===== src/rtl/axi_slv_resp_engine.sv =====
// AXI4 slave response engine: drains write-response queue onto B and
// read header/data queues onto R with registered, valid/ready-safe outputs.
// Optional error counters: define AXI_SLV_RESP_ERR_CNT_EN.
module axi_slv_resp_engine #(
  parameter int ID_W   = 4,
  parameter int DATA_W = 256,
  parameter int LEN_W  = 8,
  parameter int RESP_W = 2
) (
  input  logic              clk,
  input  logic              rst,
  input  logic              wr_resp_valid,
  input  logic [ID_W-1:0]   wr_resp_id,
  input  logic [RESP_W-1:0] wr_resp_code,
  output logic              wr_resp_pop,
  input  logic              rd_hdr_valid,
  input  logic [ID_W-1:0]   rd_hdr_id,
  input  logic [RESP_W-1:0] rd_hdr_code,
  input  logic [LEN_W-1:0]  rd_hdr_len,
  output logic              rd_hdr_pop,
  input  logic              rd_data_valid,
  input  logic [DATA_W-1:0] rd_data,
  output logic              rd_data_pop,
  output logic [ID_W-1:0]   BID,
  output logic [RESP_W-1:0] BRESP,
  output logic              BVALID,
  input  logic              BREADY,
  output logic [ID_W-1:0]   RID,
  output logic [DATA_W-1:0] RDATA,
  output logic [RESP_W-1:0] RRESP,
  output logic              RLAST,
  output logic              RVALID,
  input  logic              RREADY
`ifdef AXI_SLV_RESP_ERR_CNT_EN
  ,
  output logic [15:0]       b_err_cnt,
  output logic [15:0]       r_err_cnt
`endif
);

  typedef enum logic {
    R_IDLE,
    R_BURST
  } r_state_t;

  r_state_t            r_state;

  logic                r_bvalid;
  logic [ID_W-1:0]     r_bid;
  logic [RESP_W-1:0]   r_bresp;

  logic [ID_W-1:0]     r_id_q;
  logic [RESP_W-1:0]   r_code_q;
  logic [LEN_W-1:0]    r_len_q;
  logic [LEN_W:0]      r_beat_cnt;

  logic                r_rvalid;
  logic [ID_W-1:0]     r_rid;
  logic [DATA_W-1:0]   r_rdata;
  logic [RESP_W-1:0]   r_rresp;
  logic                r_rlast;

  logic                w_b_free;
  logic                w_wr_pop;
  logic                w_r_free;
  logic                w_err;
  logic                w_last;
  logic                w_r_load;
  logic                w_hdr_take;

  assign w_b_free   = !r_bvalid || BREADY;
  assign w_wr_pop   = w_b_free && wr_resp_valid;

  assign w_r_free   = !r_rvalid || RREADY;
  assign w_err      = r_code_q[1];
  assign w_last     = (r_beat_cnt == {1'b0, r_len_q});
  assign w_r_load   = (r_state == R_BURST) && w_r_free &&
                      (rd_data_valid || w_err);
  assign w_hdr_take = (r_state == R_IDLE) && rd_hdr_valid;

  // Queue pops are held low while reset is asserted.
  assign wr_resp_pop = w_wr_pop && !rst;
  assign rd_hdr_pop  = w_hdr_take && !rst;
  assign rd_data_pop = w_r_load && !w_err && !rst;

  assign BID    = r_bid;
  assign BRESP  = r_bresp;
  assign BVALID = r_bvalid;

  assign RID    = r_rid;
  assign RDATA  = r_rdata;
  assign RRESP  = r_rresp;
  assign RLAST  = r_rlast;
  assign RVALID = r_rvalid;

  // B slot: load on pop, clear on handshake without a refill.
  always_ff @(posedge clk or posedge rst) begin
    if (rst) begin
      r_bvalid <= 1'b0;
      r_bid    <= '0;
      r_bresp  <= '0;
    end else if (w_wr_pop) begin
      r_bvalid <= 1'b1;
      r_bid    <= wr_resp_id;
      r_bresp  <= wr_resp_code;
    end else if (BREADY) begin
      r_bvalid <= 1'b0;
    end
  end

  // R FSM: latch header in idle, then emit len+1 beats into the R slot.
  always_ff @(posedge clk or posedge rst) begin
    if (rst) begin
      r_state    <= R_IDLE;
      r_id_q     <= '0;
      r_code_q   <= '0;
      r_len_q    <= '0;
      r_beat_cnt <= '0;
      r_rvalid   <= 1'b0;
      r_rid      <= '0;
      r_rdata    <= '0;
      r_rresp    <= '0;
      r_rlast    <= 1'b0;
    end else begin
      if (w_r_load) begin
        r_rvalid   <= 1'b1;
        r_rid      <= r_id_q;
        r_rresp    <= r_code_q;
        r_rlast    <= w_last;
        r_rdata    <= w_err ? '0 : rd_data;
        r_beat_cnt <= r_beat_cnt + (LEN_W+1)'(1);
      end else if (RREADY) begin
        r_rvalid   <= 1'b0;
      end
      unique case (r_state)
        R_IDLE: begin
          if (rd_hdr_valid) begin
            r_id_q     <= rd_hdr_id;
            r_code_q   <= rd_hdr_code;
            r_len_q    <= rd_hdr_len;
            r_beat_cnt <= '0;
            r_state    <= R_BURST;
          end
        end
        R_BURST: begin
          if (w_r_load && w_last) begin
            r_state <= R_IDLE;
          end
        end
      endcase
    end
  end

`ifdef AXI_SLV_RESP_ERR_CNT_EN
  logic [15:0] r_b_err_cnt;
  logic [15:0] r_r_err_cnt;

  assign b_err_cnt = r_b_err_cnt;
  assign r_err_cnt = r_r_err_cnt;

  // Saturating counts of error responses handed to the master.
  always_ff @(posedge clk or posedge rst) begin
    if (rst) begin
      r_b_err_cnt <= '0;
      r_r_err_cnt <= '0;
    end else begin
      if (r_bvalid && BREADY && r_bresp[1] &&
          (r_b_err_cnt != 16'hFFFF)) begin
        r_b_err_cnt <= r_b_err_cnt + 16'd1;
      end
      if (r_rvalid && RREADY && r_rlast && r_rresp[1] &&
          (r_r_err_cnt != 16'hFFFF)) begin
        r_r_err_cnt <= r_r_err_cnt + 16'd1;
      end
    end
  end
`endif

endmodule

===== config.mk =====
export PLATFORM = asap7
export DESIGN_NAME = axi_slv_resp_engine
export DESIGN_NICKNAME = d
export VERILOG_FILES = /design/src/rtl/axi_slv_resp_engine.sv
export SDC_FILE = /design/constraint.sdc
export NUM_CORES = 1
export LEC_CHECK = 0
export BUFFER_PORTS_ARGS = -buffer_cell BUFx4_ASAP7_75t_R
export CORE_UTILIZATION = 46
export CORNER = BC
export CTS_CLUSTER_SIZE = 24
export DETAILED_ROUTE_END_ITERATION = 6
export PLACE_DENSITY = 0.81
export REMOVE_ABC_BUFFERS = 1
export SKIP_LAST_GASP = 1
export SYNTH_ARGS = -nofsm -noshare
export SYNTH_HDL_FRONTEND = slang
export SYNTH_SLANG_ARGS = --single-unit

===== constraint.sdc =====
# times in ps, capacitances in fF
create_clock -name clk -period 1150 [get_ports clk]
set_clock_uncertainty 10 [all_clocks]
set_input_delay 230 -clock clk [delete_from_list [all_inputs] [get_ports clk]]
set_output_delay 230 -clock clk [all_outputs]
set_load 2 [all_outputs]

# Word level (Yosys, flattened, before mapping)
# Index checks and enable logic that the tools add are counted.
[word_totals]
output_inout_bits = 274
romBits = 0
n_memories = 0
ramBits = 0
word_cells = 46
reg_bits = 295
latchBits = 0
input_bits = 283
[classes]
div = 0
n_shift = 0
addsub = 1
multipliers = 0
n_eq_ne = 1
magnitude_cmp = 0
mux = 11
n_bitwise = 1
reduce_logical = 19
[ops]
columns = ["op", "n"]
rows = [
  ["$mux W256", 1],
  ["$mux W9", 3],
  ["$add A9 B1 Y9 const B", 1],
  ["$eq A9 B8 Y1", 1],
  ["$logic_and A1 B1 Y1", 9],
  ["$mux W1", 6],
  ["$logic_not A1 Y1", 4],
  ["$reduce_bool A2 Y1", 2],
  ["$logic_or A1 B1 Y1", 3],
  ["$pmux W1 S2", 1],
  ["$reduce_and A2 Y1", 1],
  ["$not A1 Y1", 1],
]

# Logic depth before layout (Yosys ltp)
# Gate-level depths: netlist of run 1.
[logic_depth]
ltp_word = 7
mapped_depth = 6
depth_no_buf = 4

# Least setup slack after synthesis of run 1
# Ideal clock, no wire load.
[synth_path]
path_kind = "input to output"
start = "input rst"
end = "output rd_data_pop"
path_buffers = 0
cell_stages = 2
required_time_ps = 910.0
path_slack_ps = -41.5
arrival_ps = 951.5
path_cell_list = "INVx1 AND3x1"
[synth_between]
elab_chain_len = 2
[synth_rtl]
columns = ["element", "line", "rtl"]
rows = [
  ["start, declared", "11", "input logic rst,"],
  ["$logic_not A1 Y1 (no source line)", "n/a", ""],
  ["$logic_and A1 B1 Y1", "84", "assign rd_data_pop = w_r_load && !w_err && !rst;"],
  ["end, declared", "23", "output logic rd_data_pop,"],
]
# No other way between the ends.

# Worst setup path in the final report of run 1
[layout_path]
start = "input rd_hdr_valid"
end = "output rd_hdr_pop"
[layout_between]
elab_chain_len = 2
[layout_rtl]
columns = ["element", "line", "rtl"]
rows = [
  ["start, declared", "16", "input logic rd_hdr_valid,"],
  ["$logic_and A1 B1 Y1", "79", "assign w_hdr_take = (r_state == R_IDLE) && rd_hdr_valid;"],
  ["$logic_and A1 B1 Y1", "83", "assign rd_hdr_pop = w_hdr_take && !rst;"],
  ["end, declared", "20", "output logic rd_hdr_pop,"],
]
# No other way between the ends.

==> impl_table.tex, run 1 <==
\begin{tabular}{lr}
\hline
Metric & Value \\
\hline
\multicolumn{2}{l}{\textbf{Synth}} \\
\quad Post-synthesis cell count & 1295 \\
\quad Number of distinct library cells after synthesis & 27 \\
\quad Mapped cell area & 187.7 µm² \\
\quad Register area share after synthesis & 59.57\% \\
\quad Synth warnings & 1 \\
\quad Post-synth top area cell & DFFASRHQNx1 \\
\quad Synthesized area per cell & 0.1450 µm² \\
\quad Post-synth top area share & 59.57\% \\
\quad Synth top area cells & DFFASRHQNx1 (60\%), AND3x1 (12\%), AO21x1 (12\%), INVx1 (6.6\%), BUFx2 (3.5\%) \\
\quad Count of state elements after synthesis & 295 \\
\multicolumn{2}{l}{\textbf{Global routing}} \\
\quad Global-route usage over all layers & 12.11\% \\
\quad Largest net degree at the start of global routing & 159 \\
\quad Wire length of the first global-routing pass & 7573 µm \\
\quad Congestion Overflow GR & 0 \\
\quad Number of global-route vias before repair & 14100 \\
\multicolumn{2}{l}{\textbf{Placement}} \\
\quad HPWL after DPL & 3716 µm \\
\quad Place WS & 515.8 ps \\
\quad Last weighted congestion value of the routability-driven placer & 0.5914 \\
\quad Number of buffer cells added on primary ports & 556 \\
\quad Standard cell area after detailed placement & 255.9 µm² \\
\multicolumn{2}{l}{\textbf{Cells and area}} \\
\quad Finished Cell Area & 265.5 µm² \\
\quad Diodes inserted & 0 \\
\quad Area added between synthesis and finish & 41.44\% \\
\quad Area of the multi-input gates & 56.56 µm² \\
\quad Net count of the finished layout & 2381 \\
\quad Total of fill cells in the finished design & 1947 \\
\quad Sequential standard cell area & 111.8 µm² \\
\quad Fraction of final layout cells with drive strength greater than 1 & 31.57\% \\
\quad Post-Route Utilization & 65.98\% \\
\multicolumn{2}{l}{\textbf{Floorplanning}} \\
\quad Placement row count & 74 \\
\quad Core Region & 402.4 µm² \\
\quad Die Width & 22.20 µm \\
\quad Area of the die & 492.9 µm² \\
\quad Vert. Die Dim & 22.20 µm \\
\quad Initial Utilization & 46.65\% \\
\quad Number of I/O pins & 557 \\
\multicolumn{2}{l}{\textbf{Hold path}} \\
\quad Min-delay worst type & flip-flop to flip-flop \\
\quad Depth of the worst hold-timing path & 2 \\
\multicolumn{2}{l}{\textbf{Flow run}} \\
\quad Total of max-cap violations & 0 \\
\multicolumn{2}{l}{\textbf{Drt}} \\
\quad Remaining routing DRC violations & 0 \\
\quad M4 layer wire length in the routed design & 963 µm \\
\quad DR iter-0 viols & 439 \\
\quad Length of the first detailed-routing pass in iterations & 4 \\
\quad Count of nets left with antenna violations after detail routing & 0 \\
\quad DRT Wirelength & 5115 µm \\
\quad Avg WL per Cell & 2.256 µm \\
\quad Vias per cell & 6.748 \\
\quad Count of vias placed by the detailed router & 15300 \\
\quad M2 layer wirelength in the final routing & 1447 µm \\
\quad M3 layer wire length in the routed design & 2250 µm \\
\multicolumn{2}{l}{\textbf{Worst setup path}} \\
\quad Type of destination of the critical path & primary output \\
\quad Path type of the worst setup path & input pin to primary output \\
\quad Worst endpoint data arrival time & 400 ps \\
\quad Number of cells traversed by the worst register-to-register path & 6 \\
\quad Maximum net fanout on the critical path & 36 \\
\quad Required time of the critical path & 910 ps \\
\quad Type of element launching the critical path & input pin \\
\multicolumn{2}{l}{\textbf{Clock tree}} \\
\quad Hold buffer count at cts & 0 \\
\quad Clock slew seen by the registers of the worst setup and hold paths & 12 ps \\
\quad Max Root-Sink Buffers & 3 \\
\quad Inserted Clock Buffers & 35 \\
\quad Quantity of gates resized following cts & 0 \\
\quad Post-CTS setup repair buffer count & 0 \\
\quad Clock network latency to the later pin of the worst-skew pair & 71 ps \\
\quad Clock sink total & 295 \\
\quad Clock tree from TritonCTS & built \\
\quad H-tree depth reported by CTS & 2 \\
\quad CTS root buffer & BUFx4 \\
\multicolumn{2}{l}{\textbf{Status}} \\
\quad Run status & finished with violations \\
\quad Violations in the final reports & slew limit \\
\multicolumn{2}{l}{\textbf{STA}} \\
\quad Setup repair after global routing missed its margin & false \\
\quad Post-layout worst setup margin & 510.4 ps \\
\quad Pins over their slew limit & 38 \\
\quad Post-route setup TNS & 0 ps \\
\quad Final worst-path cycle share & 55.61\% \\
\quad Slew headroom & -2.797\% \\
\quad Highest Clock Rate & 1564 MHz \\
\quad Final setup viols & 0 \\
\quad Crit path time final & 639.6 ps \\
\quad Transition time of the tightest slew-check pin & 328.9 ps \\
\quad Final hold vios & 0 \\
\multicolumn{2}{l}{\textbf{Power and ir drop}} \\
\quad Leakage power total & 146.4 nW \\
\quad Worst supply voltage drop on vdd & 0.001369 V \\
\quad Power per cell area & 4180 mW/mm² \\
\hline
\end{tabular}
[kinds of logic after synthesis]
| family | count (synthesis) | synth area share, % |
|---|---|---|
| buffers and inverters | 378 | 10.29 |
| AND/OR/NAND/NOR | 312 | 14.64 |
| AO/OA/AOI/OAI | 301 | 14.79 |
| flip-flops | 295 | 59.57 |
| XOR/XNOR | 8 | 0.6834 |
| other | 1 | 0.02330 |
[metal layers]
metal	vias up	part of all wire, %	GRT usage (%)
M7	-	0	0
M6	0	0	0
M2	7992	28	24.87
M5	0	8.9	6.170
M4	398	19	7.370
M3	1474	44	22.20
M1	5433	-	-
[per-stage QoR]
step / hold WS, ps / cells / power (mW)
floorplan: 34.56 / 1495 / 0.6621
global placement: 36.51 / 2208 / 0.7729
detailed placement: 36.65 / 2208 / 0.7766
CTS: 37.03 / 2266 / 1.108
global route: 38.22 / 2267 / 1.142
finish: 37.00 / 2267 / 1.110
[critical path: stages]
cell	delay, ps
BUFx4	19
NAND2x1	94
NOR2x1	20
BUFx4	27
[synth_stat cells (all sizes together)]
master	number
OR3	5
OA31	2
BUF	94
AO21	260
AO221	1
OA21	27
AOI22	1
AND3	262
AO22	2
AOI211	2
AOI21	2
OR4	2
AO31	2
AND5	1
NAND2	27
AND4	4
NOR2	6
TIEHI	1
AND2	2
OR2	2
NOR3	1
XNOR2	8
DFFASRHQN	295
OAI21	1
INV	284
AO32	1
[state kept, by name (all words and copies together) (netlist names)]
name,count
RDATA,256
BID,4
RRESP,2
r_code_q,2
r_state,1
RLAST,1
r_id_q,4
BVALID,1
r_len_q,8
r_beat_cnt,9
RID,4
BRESP,2
RVALID,1
[power breakdown]
part           total (mW)  internal [mW]  switching [mW]
Clock               0.334          0.196           0.138
Sequential          0.370          0.337          0.0331
Combinational       0.406          0.196           0.210
Total                1.11          0.729           0.381
[cells in the final DEF (no fill, tap or decap), drive strengths merged]
master     instances
BUF              621
DFFASRHQN        295
TIEHI            295
INV              286
AND3             262
AO21             260
NAND2             27
OA21              27
XNOR2              8
NOR2               6
OR3                5
AND4               4
AOI211             2
AO22               2
OR2                2
OR4                2
AOI21              2
AO31               2
OA31               2
AND2               2
AO221              1
OAI21              1
NOR3               1
AO32               1
AND5               1
AOI22              1
CKINVDC            1
[final cells by class]
type | count | area share [%]
sequential | 295 | 42.12
timing repair buffer | 566 | 21.90
multi-input combinational | 621 | 21.30
tie | 295 | 4.859
inverter | 284 | 4.689
clock buffer | 55 | 3.322
tap | 148 | 1.625
clock inverter | 3 | 0.1922
[path summary, 6_finish.rpt]
check                        startpoint         end  slack [ps]
hold / removal                 RRESP[1]    RRESP[1]          37
setup reg to reg            r_code_q[1]  RDATA[122]         595
setup / recovery           rd_hdr_valid  rd_hdr_pop         510
hold reg to reg                RRESP[1]    RRESP[1]          37
min in group asynchronous           rst      BID[0]         171
max in group asynchronous           rst   RDATA[91]         797
(Power assumes the default switching activity.)
==> inputs of run 2 (changes only) <==
- clock period: 1150 -> 560 ps (I/O delays scaled with it)
==> run 2 against run 1 <==
Critical endpoint is now RDATA[200]. Via count is essentially flat. Combinational power grew 110%. Count of clock-buffer cells in the layout grew 4. The flow still finishes with violations (slew limit). Die area is the same. Sequential share of layout area grew 0.065 points. Critical path depth grew 2. Setup slack lost 340 ps. Hold slack gained 1.0 ps.
==> impl_table.tex, run 2 (synthesis gave the netlist of run 1 again) <==
\begin{tabular}{lr}
\hline
Metric & Value \\
\hline
\multicolumn{2}{l}{\textbf{Cells and area}} \\
\quad Area added between synthesis and finish & 41.22\% \\
\quad Post-Route Utilization & 65.88\% (-0.10 points) \\
\quad Net count of the finished layout & 2384 (+0.13\%) \\
\quad Diodes inserted & 0 (unchanged) \\
\quad Fraction of final layout cells with drive strength greater than 1 & 31.73\% (+0.16 points) \\
\quad Post-Layout Cell Count & 2272 (+0.22\%) \\
\quad Leading cell type in the layout, fill and taps excluded & BUFx4 \\
\quad Most frequent cells in the layout & BUFx4 (561), DFFASRHQNx1 (295), TIEHIx1 (295) \\
\quad Number of flip-flops under the largest register name & 256 (unchanged) \\
\multicolumn{2}{l}{\textbf{Status}} \\
\quad Violations in the final reports & slew limit \\
\quad Run status & finished with violations \\
\multicolumn{2}{l}{\textbf{Worst setup path}} \\
\quad Cell breakdown of the critical path & BUFx6f > AOI211x1 > BUFx6f > BUFx6f > AND3x1 > AO21x1 \\
\quad Type of element launching the critical path & flip-flop \\
\quad Cell repeated most along the worst path & BUFx6f \\
\quad Largest incremental delay on the critical path & 56 ps (-38 ps) \\
\quad Required time of the critical path & 614 ps (-296 ps) \\
\quad Type of destination of the critical path & flip-flop \\
\quad Path type of the worst setup path & flip-flop to flip-flop \\
\quad Maximum net fanout on the critical path & 154 (+330\%) \\
\quad Worst endpoint data arrival time & 442 ps (+42 ps) \\
\quad Cell with the largest stage delay on the worst path & BUFx6f \\
\multicolumn{2}{l}{\textbf{Global routing}} \\
\quad Global-route usage over all layers & 12.35\% (+0.24 points) \\
\quad Wire length of the first global-routing pass & 7734 µm (+2.1\%) \\
\quad Global-route M3 utilization & 22.68\% (+0.48 points) \\
\quad Number of global-route vias before repair & 14410 (+2.2\%) \\
\quad Layer carrying the most global-route usage & M2 \\
\quad Congestion Overflow GR & 0 (unchanged) \\
\quad Largest net degree at the start of global routing & 155 (-2.5\%) \\
\quad M4 track demand over resource & 7.315\% (-0.056 points) \\
\quad Routing usage on M2 & 25.70\% (+0.83 points) \\
\multicolumn{2}{l}{\textbf{Clock tree}} \\
\quad Clock slew seen by the registers of the worst setup and hold paths & 12 ps (about the same) \\
\quad Max Root-Sink Buffers & 3 (unchanged) \\
\quad Clock network latency to the later pin of the worst-skew pair & 71 ps (about the same) \\
\quad Clock sink total & 295 (unchanged) \\
\quad Quantity of gates resized following cts & 0 (unchanged) \\
\quad Inserted Clock Buffers & 35 (unchanged) \\
\quad H-tree depth reported by CTS & 2 (unchanged) \\
\quad Clock tree from TritonCTS & built \\
\quad Post-CTS setup repair buffer count & 0 (unchanged) \\
\quad Hold buffer count at cts & 0 (unchanged) \\
\quad CTS root buffer & BUFx4 \\
\multicolumn{2}{l}{\textbf{Floorplanning}} \\
\quad Number of I/O pins & 557 (unchanged) \\
\quad Core Region & 402.4 µm² (unchanged) \\
\quad Placement row count & 74 (unchanged) \\
\quad Initial Utilization & 46.65\% (unchanged) \\
\quad Die Width & 22.20 µm (unchanged) \\
\quad Area of the die & 492.9 µm² (unchanged) \\
\quad Vert. Die Dim & 22.20 µm (unchanged) \\
\multicolumn{2}{l}{\textbf{Drt}} \\
\quad DR iter-0 viols & 415 (-5.5\%) \\
\quad DRT Wirelength & 5160 µm (+0.88\%) \\
\quad Length of the first detailed-routing pass in iterations & 4 (unchanged) \\
\quad Count of nets left with antenna violations after detail routing & 0 (unchanged) \\
\quad Avg WL per Cell & 2.271 µm (+0.66\%) \\
\quad Count of vias placed by the detailed router & 15310 (+0.098\%) \\
\quad Vias per cell & 6.739 (-0.12\%) \\
\quad Remaining routing DRC violations & 0 (unchanged) \\
\multicolumn{2}{l}{\textbf{Power and ir drop}} \\
\quad Power per cell area & 8517 mW/mm² (+100\%) \\
\quad Share of total power in combinational logic & 37.8\% (+1.2 points) \\
\quad Total Power Consumption & 2.258 mW (+100\%) \\
\quad Leakage power total & 146.2 nW (-0.19\%) \\
\quad Worst supply voltage drop on vdd & 0.004106 V (+200\%) \\
\quad Switching power share of the total & 34.45\% (+0.16 points) \\
\quad Sequential group share of total power & 33.2\% (about the same) \\
\quad Share of total power in the clock network & 29.0\% (-1.1 points) \\
\quad Int Power & 1.480 mW (+100\%) \\
\quad NetSw & 0.7780 mW (+100\%) \\
\multicolumn{2}{l}{\textbf{STA}} \\
\quad Final worst-path cycle share & 69.29\% \\
\quad Hold\_ws & 38.00 ps (+0.9989 ps) \\
\quad Pins over their slew limit & 52 (+37\%) \\
\quad Transition time of the tightest slew-check pin & 337.0 ps (+8.063 ps) \\
\quad Final hold vios & 0 (unchanged) \\
\quad Highest Clock Rate & 2577 MHz \\
\quad Crit path time final & 388.0 ps \\
\quad Setup repair after global routing missed its margin & false \\
\quad Slew headroom & -5.317\% (-2.5 points) \\
\quad Final setup viols & 0 (unchanged) \\
\multicolumn{2}{l}{\textbf{Placement}} \\
\quad Cell count after placement & 2212 (+0.18\%) \\
\quad HPWL after DPL & 3768 µm (+1.4\%) \\
\quad Number of buffer cells added on primary ports & 556 (unchanged) \\
\quad Last weighted congestion value of the routability-driven placer & 0.5940 (+0.44\%) \\
\multicolumn{2}{l}{\textbf{Hold path}} \\
\quad Min-delay worst type & flip-flop to flip-flop \\
\multicolumn{2}{l}{\textbf{Flow run}} \\
\quad Total of max-cap violations & 0 (unchanged) \\
\hline
\end{tabular}
## run 2: cell count changes in the layout (fill, tap and decap cells not counted)
cell / previous run / this run
BUFx2: 6 / 14
BUFx6f: 5 / 9
BUFx12: 3 / 1
BUFx16f: 1 / 0
CKINVDCx6p67: 1 / 0
BUFx8: 41 / 39
INVx4: 1 / 0
## run 2: worst paths after layout
| path | from | to | slack, ps | depth (start not counted) |
|---|---|---|---|---|
| worst max-delay path | r_code_q[1] | RDATA[200] | 172 | 6 |
| worst min-delay path | RDATA[17] | RDATA[17] | 38 | 2 |
| worst max register to register | r_code_q[1] | RDATA[200] | 172 | 6 |
| worst min register to register | RDATA[17] | RDATA[17] | 38 | 2 |
| max in group asynchronous | rst | RDATA[70] | 306 | 3 |
| min in group asynchronous | rst | RDATA[191] | 71 | 2 |
## run 2: area by class of cell
| type | instances | area, µm² |
|---|---|---|
| repair buffers | 569 | 58.41 |
| multi-input cells | 621 | 56.56 |
| inverters | 284 | 12.45 |
| tie cells | 295 | 12.90 |
| clock inverters | 1 | 0.07290 |
| flip-flops and latches | 295 | 111.8 |
| clock buffers | 59 | 8.588 |
| fillers | 1893 | 137.3 |
| well taps | 148 | 4.316 |
## run 2: per-stage QoR
stage | cell area, µm² | setup slack (ps) | TNS, ps
after floorplan | 193.7 | -1233 | -349669
after global placement | 256.5 | 194.1 | 0
after detailed placement | 256.5 | 191.9 | 0
after CTS | 265.1 | 192.4 | 0
after global routing | 265.1 | 184.7 | 0
final | 265.1 | 172.0 | 0
## run 2: worst max-delay path: cells and delay by family (launching register included)
family	cells	cell delay, ps
compound gates	2	50
buf+inv	3	122
flops	1	45
simple gates	1	27
## run 2: per-layer routing
| layer | wire length [µm] | vias up |
|---|---|---|
| M4 | 983 | 402 |
| M7 | 0 | - |
| M1 | - | 5441 |
| M2 | 1453 | 8031 |
| M6 | 0 | 0 |
| M3 | 2262 | 1438 |
| M5 | 459 | 0 |
## run 2: power groups by stage
stage	sequential (mW)	combinational (mW)	clock, mW
floorplan	0.803	0.557	0
global placement	0.760	0.831	0
detailed placement	0.762	0.840	0
CTS	0.750	0.843	0.660
global route	0.755	0.884	0.684
finish	0.750	0.853	0.656
==> inputs of run 3 (changes only) <==
- ABC_AREA: unset -> 1
- clock period: 560 -> 330 ps (I/O delays scaled with it)
==> run 3 against run 2 <==
The flow still finishes with violations (slew limit). Clock power is 77% higher. Critical path depth is 1 lower. Utilization is 5.7 points higher. Critical path type is now flip-flop to primary output. Critical endpoint is now rd_data_pop.
==> impl_table.tex, run 3 <==
\begin{tabular}{lr}
\hline
Metric & Value \\
\hline
\multicolumn{2}{l}{\textbf{STA}} \\
\quad Pins over their slew limit & 45 (-13\%) \\
\quad Final worst-path cycle share & 94.80\% \\
\quad Final hold vios & 0 (unchanged) \\
\quad Post-route setup TNS & 0 ps (unchanged) \\
\quad Hold\_ws & 6.271 ps (-31.73 ps) \\
\quad Setup repair after global routing missed its margin & false \\
\quad Transition time of the tightest slew-check pin & 344.6 ps (+7.601 ps) \\
\quad Highest Clock Rate & 3197 MHz \\
\quad Final setup viols & 0 (unchanged) \\
\quad Crit path time final & 312.8 ps \\
\quad Slew headroom & -7.692\% (-2.4 points) \\
\multicolumn{2}{l}{\textbf{Global routing}} \\
\quad Number of global-route vias before repair & 14680 (+1.8\%) \\
\quad Global-route usage over all layers & 13.68\% (+1.3 points) \\
\quad Largest net degree at the start of global routing & 119 (-23\%) \\
\quad Wire length of the first global-routing pass & 8278 µm (+7.0\%) \\
\quad Congestion Overflow GR & 0 (unchanged) \\
\multicolumn{2}{l}{\textbf{Cells and area}} \\
\quad Fraction of final layout cells with drive strength greater than 1 & 53.90\% (+22 points) \\
\quad Area of the multi-input gates & 48.96 µm² (-13\%) \\
\quad Area added between synthesis and finish & 54.59\% \\
\quad Post-Route Utilization & 71.59\% (+5.7 points) \\
\quad Sequential standard cell area & 111.8 µm² (unchanged) \\
\quad Number of flip-flops under the largest register name & 256 (unchanged) \\
\quad Net count of the finished layout & 2428 (+1.8\%) \\
\quad Diodes inserted & 0 (unchanged) \\
\quad Most frequent cells in the layout & BUFx4 (561), DFFASRHQNx1 (295), TIEHIx1 (295) \\
\quad Total of fill cells in the finished design & 1479 (-22\%) \\
\quad Finished Cell Area & 278.9 µm² (+5.2\%) \\
\quad Leading cell type in the layout, fill and taps excluded & BUFx4 \\
\multicolumn{2}{l}{\textbf{Status}} \\
\quad Violations in the final reports & slew limit \\
\quad Run status & finished with violations \\
\multicolumn{2}{l}{\textbf{Clock tree}} \\
\quad Clock slew seen by the registers of the worst setup and hold paths & 12 ps (about the same) \\
\quad Clock network latency to the later pin of the worst-skew pair & 71 ps (about the same) \\
\quad CTS root buffer & BUFx4 \\
\quad Inserted Clock Buffers & 35 (unchanged) \\
\quad Quantity of gates resized following cts & 0 (unchanged) \\
\quad Clock tree from TritonCTS & built \\
\quad H-tree depth reported by CTS & 2 (unchanged) \\
\quad Post-CTS setup repair buffer count & 0 (unchanged) \\
\quad Hold buffer count at cts & 271 (+271) \\
\quad Max Root-Sink Buffers & 3 (unchanged) \\
\quad Clock sink total & 295 (unchanged) \\
\multicolumn{2}{l}{\textbf{Hold path}} \\
\quad Min-delay worst type & input pin to flip-flop \\
\multicolumn{2}{l}{\textbf{Drt}} \\
\quad DRT Wirelength & 5472 µm (+6.0\%) \\
\quad Count of nets left with antenna violations after detail routing & 0 (unchanged) \\
\quad Length of the first detailed-routing pass in iterations & 4 (unchanged) \\
\quad Avg WL per Cell & 2.366 µm (+4.2\%) \\
\quad Remaining routing DRC violations & 0 (unchanged) \\
\quad Vias per cell & 6.569 (-2.5\%) \\
\quad DR iter-0 viols & 350 (-16\%) \\
\quad Count of vias placed by the detailed router & 15190 (-0.78\%) \\
\multicolumn{2}{l}{\textbf{Power and ir drop}} \\
\quad Worst supply voltage drop on vdd & 0.007484 V (+82\%) \\
\quad Int Power & 4.935 mW (+230\%) \\
\quad Share of total power in combinational logic & 50.2\% (+12 points) \\
\quad NetSw & 2.451 mW (+220\%) \\
\quad Share of total power in the clock network & 15.7\% (-13 points) \\
\quad Switching power share of the total & 33.19\% (-1.3 points) \\
\quad Sequential group share of total power & 34.1\% (+0.9 points) \\
\quad Total Power Consumption & 7.386 mW (+230\%) \\
\quad Power per cell area & 26480 mW/mm² (+210\%) \\
\quad Leakage power total & 125.7 nW (-14\%) \\
\multicolumn{2}{l}{\textbf{Floorplanning}} \\
\quad Vert. Die Dim & 21.80 µm (-1.8\%) \\
\quad Initial Utilization & 46.31\% (-0.34 points) \\
\quad Number of I/O pins & 557 (unchanged) \\
\quad Core Region & 389.5 µm² (-3.2\%) \\
\quad Die Width & 21.80 µm (-1.8\%) \\
\quad Placement row count & 73 (-1.4\%) \\
\quad Area of the die & 475.4 µm² (-3.6\%) \\
\multicolumn{2}{l}{\textbf{Synth}} \\
\quad Share of flip-flops with an asynchronous set or reset after synthesis & 100.0\% (unchanged) \\
\quad Most used DFF post-synth & DFFASRHQNx1 \\
\quad Synth warnings & 1 (unchanged) \\
\quad Synth top area cells & DFFASRHQNx1 (62\%), AO22x2 (19\%), INVx1 (7.0\%), BUFx6f (2.1\%), NOR2x1 (1.5\%) \\
\quad Post-synthesis cell count & 1026 (-21\%) \\
\quad Cell with the most instances after synthesis & DFFASRHQNx1 \\
\quad Post-synth top area cell & DFFASRHQNx1 \\
\quad Synthesized area per cell & 0.1758 µm² (+21\%) \\
\quad Post-synth top area share & 61.99\% (+2.4 points) \\
\quad Ranking of synthesized cells by instance count & DFFASRHQNx1 (295), INVx1 (287), AO22x2 (240) \\
\quad Number of distinct library cells after synthesis & 28 (+3.7\%) \\
\quad Mapped cell area & 180.4 µm² (-3.9\%) \\
\quad Register area share after synthesis & 61.99\% (+2.4 points) \\
\quad Count of state elements after synthesis & 295 (unchanged) \\
\multicolumn{2}{l}{\textbf{Worst setup path}} \\
\quad Worst-case register-to-register setup slack & 59 ps (-113 ps) \\
\quad Type of element launching the critical path & flip-flop \\
\quad Worst endpoint data arrival time & 237 ps (-205 ps) \\
\quad Maximum net fanout on the critical path & 9 (-94\%) \\
\quad Type of destination of the critical path & primary output \\
\quad Path type of the worst setup path & flip-flop to primary output \\
\quad Required time of the critical path & 254 ps (-360 ps) \\
\multicolumn{2}{l}{\textbf{Placement}} \\
\quad Standard cell area after detailed placement & 249.8 µm² (-2.6\%) \\
\quad Number of buffer cells added on primary ports & 556 (unchanged) \\
\quad HPWL after DPL & 3675 µm (-2.5\%) \\
\quad Last weighted congestion value of the routability-driven placer & 0.5886 (-0.91\%) \\
\multicolumn{2}{l}{\textbf{Flow run}} \\
\quad Total of max-cap violations & 0 (unchanged) \\
\hline
\end{tabular}
[run 3: changes by cell type after synthesis, sizes merged, moves of 4 or more]
cell   delta
XNOR2     -5
AO22    +254
OA21     -22
BUF      -32
AND2      +4
AO21    -230
NAND2     -6
NOR2     +26
AND4      -4
AND3    -253
INV       +5
OR3       -5
OAI21     +5
[run 3: path summary, 6_finish.rpt]
check	from	end	cells past startpoint
setup / recovery	r_state	rd_data_pop	5
hold / removal	BREADY	BVALID	3
setup reg to reg	r_state	RDATA[186]	6
hold reg to reg	RVALID	RVALID	1
max in group asynchronous	rst	RDATA[25]	4
min in group asynchronous	rst	RDATA[93]	3
[run 3: kinds of logic after synthesis]
logic type,count (synthesis),synth area share [%]
AND/OR/NAND/NOR,75,3.912
flip-flops,295,61.99
other,1,0.02425
XOR/XNOR,3,0.2667
buffers and inverters,351,10.85
AO/OA/AOI/OAI,301,22.96
[run 3: per-layer routing]
metal	wire length (µm)	track usage [%]
M2	1615	28.29
M3	2651	27.50
M4	834	6.191
M5	370	5.693
M6	0	0
M7	0	0
[run 3: critical path, cell delays in order (launching register included)]
cell and delay, ps:
DFFASRHQNx1 63, INVx2 12, OAI21x1 17, NOR2x2 28, AND3x1 24, BUFx4 19
[run 3: final cells by class]
type | instances | area share, %
tie cells | 295 | 4.627
multi-input cells | 379 | 17.56
clock buffers | 57 | 3.179
well taps | 146 | 1.527
clock inverters | 2 | 0.05751
flip-flops and latches | 295 | 40.10
inverters | 289 | 4.569
repair buffers | 850 | 28.38
[run 3: power by group through the flow]
stage | clock, mW | sequential [mW] | combinational, mW
finish | 1.16 | 2.52 | 3.71
global route | 1.20 | 2.54 | 3.84
CTS | 1.15 | 2.50 | 3.67
detailed placement | 0 | 2.53 | 3.58
global placement | 0 | 2.52 | 3.55
floorplan | 0 | 2.53 | 2.16
[run 3: through the flow]
step	cells	setup slack (ps)
2_1_floorplan	1258	-554.8
3_3_place_gp	1979	59.63
3_5_place_dp	1979	60.29
4_1_cts	2309	15.28
5_1_grt	2313	6.567
6_report	2313	17.17
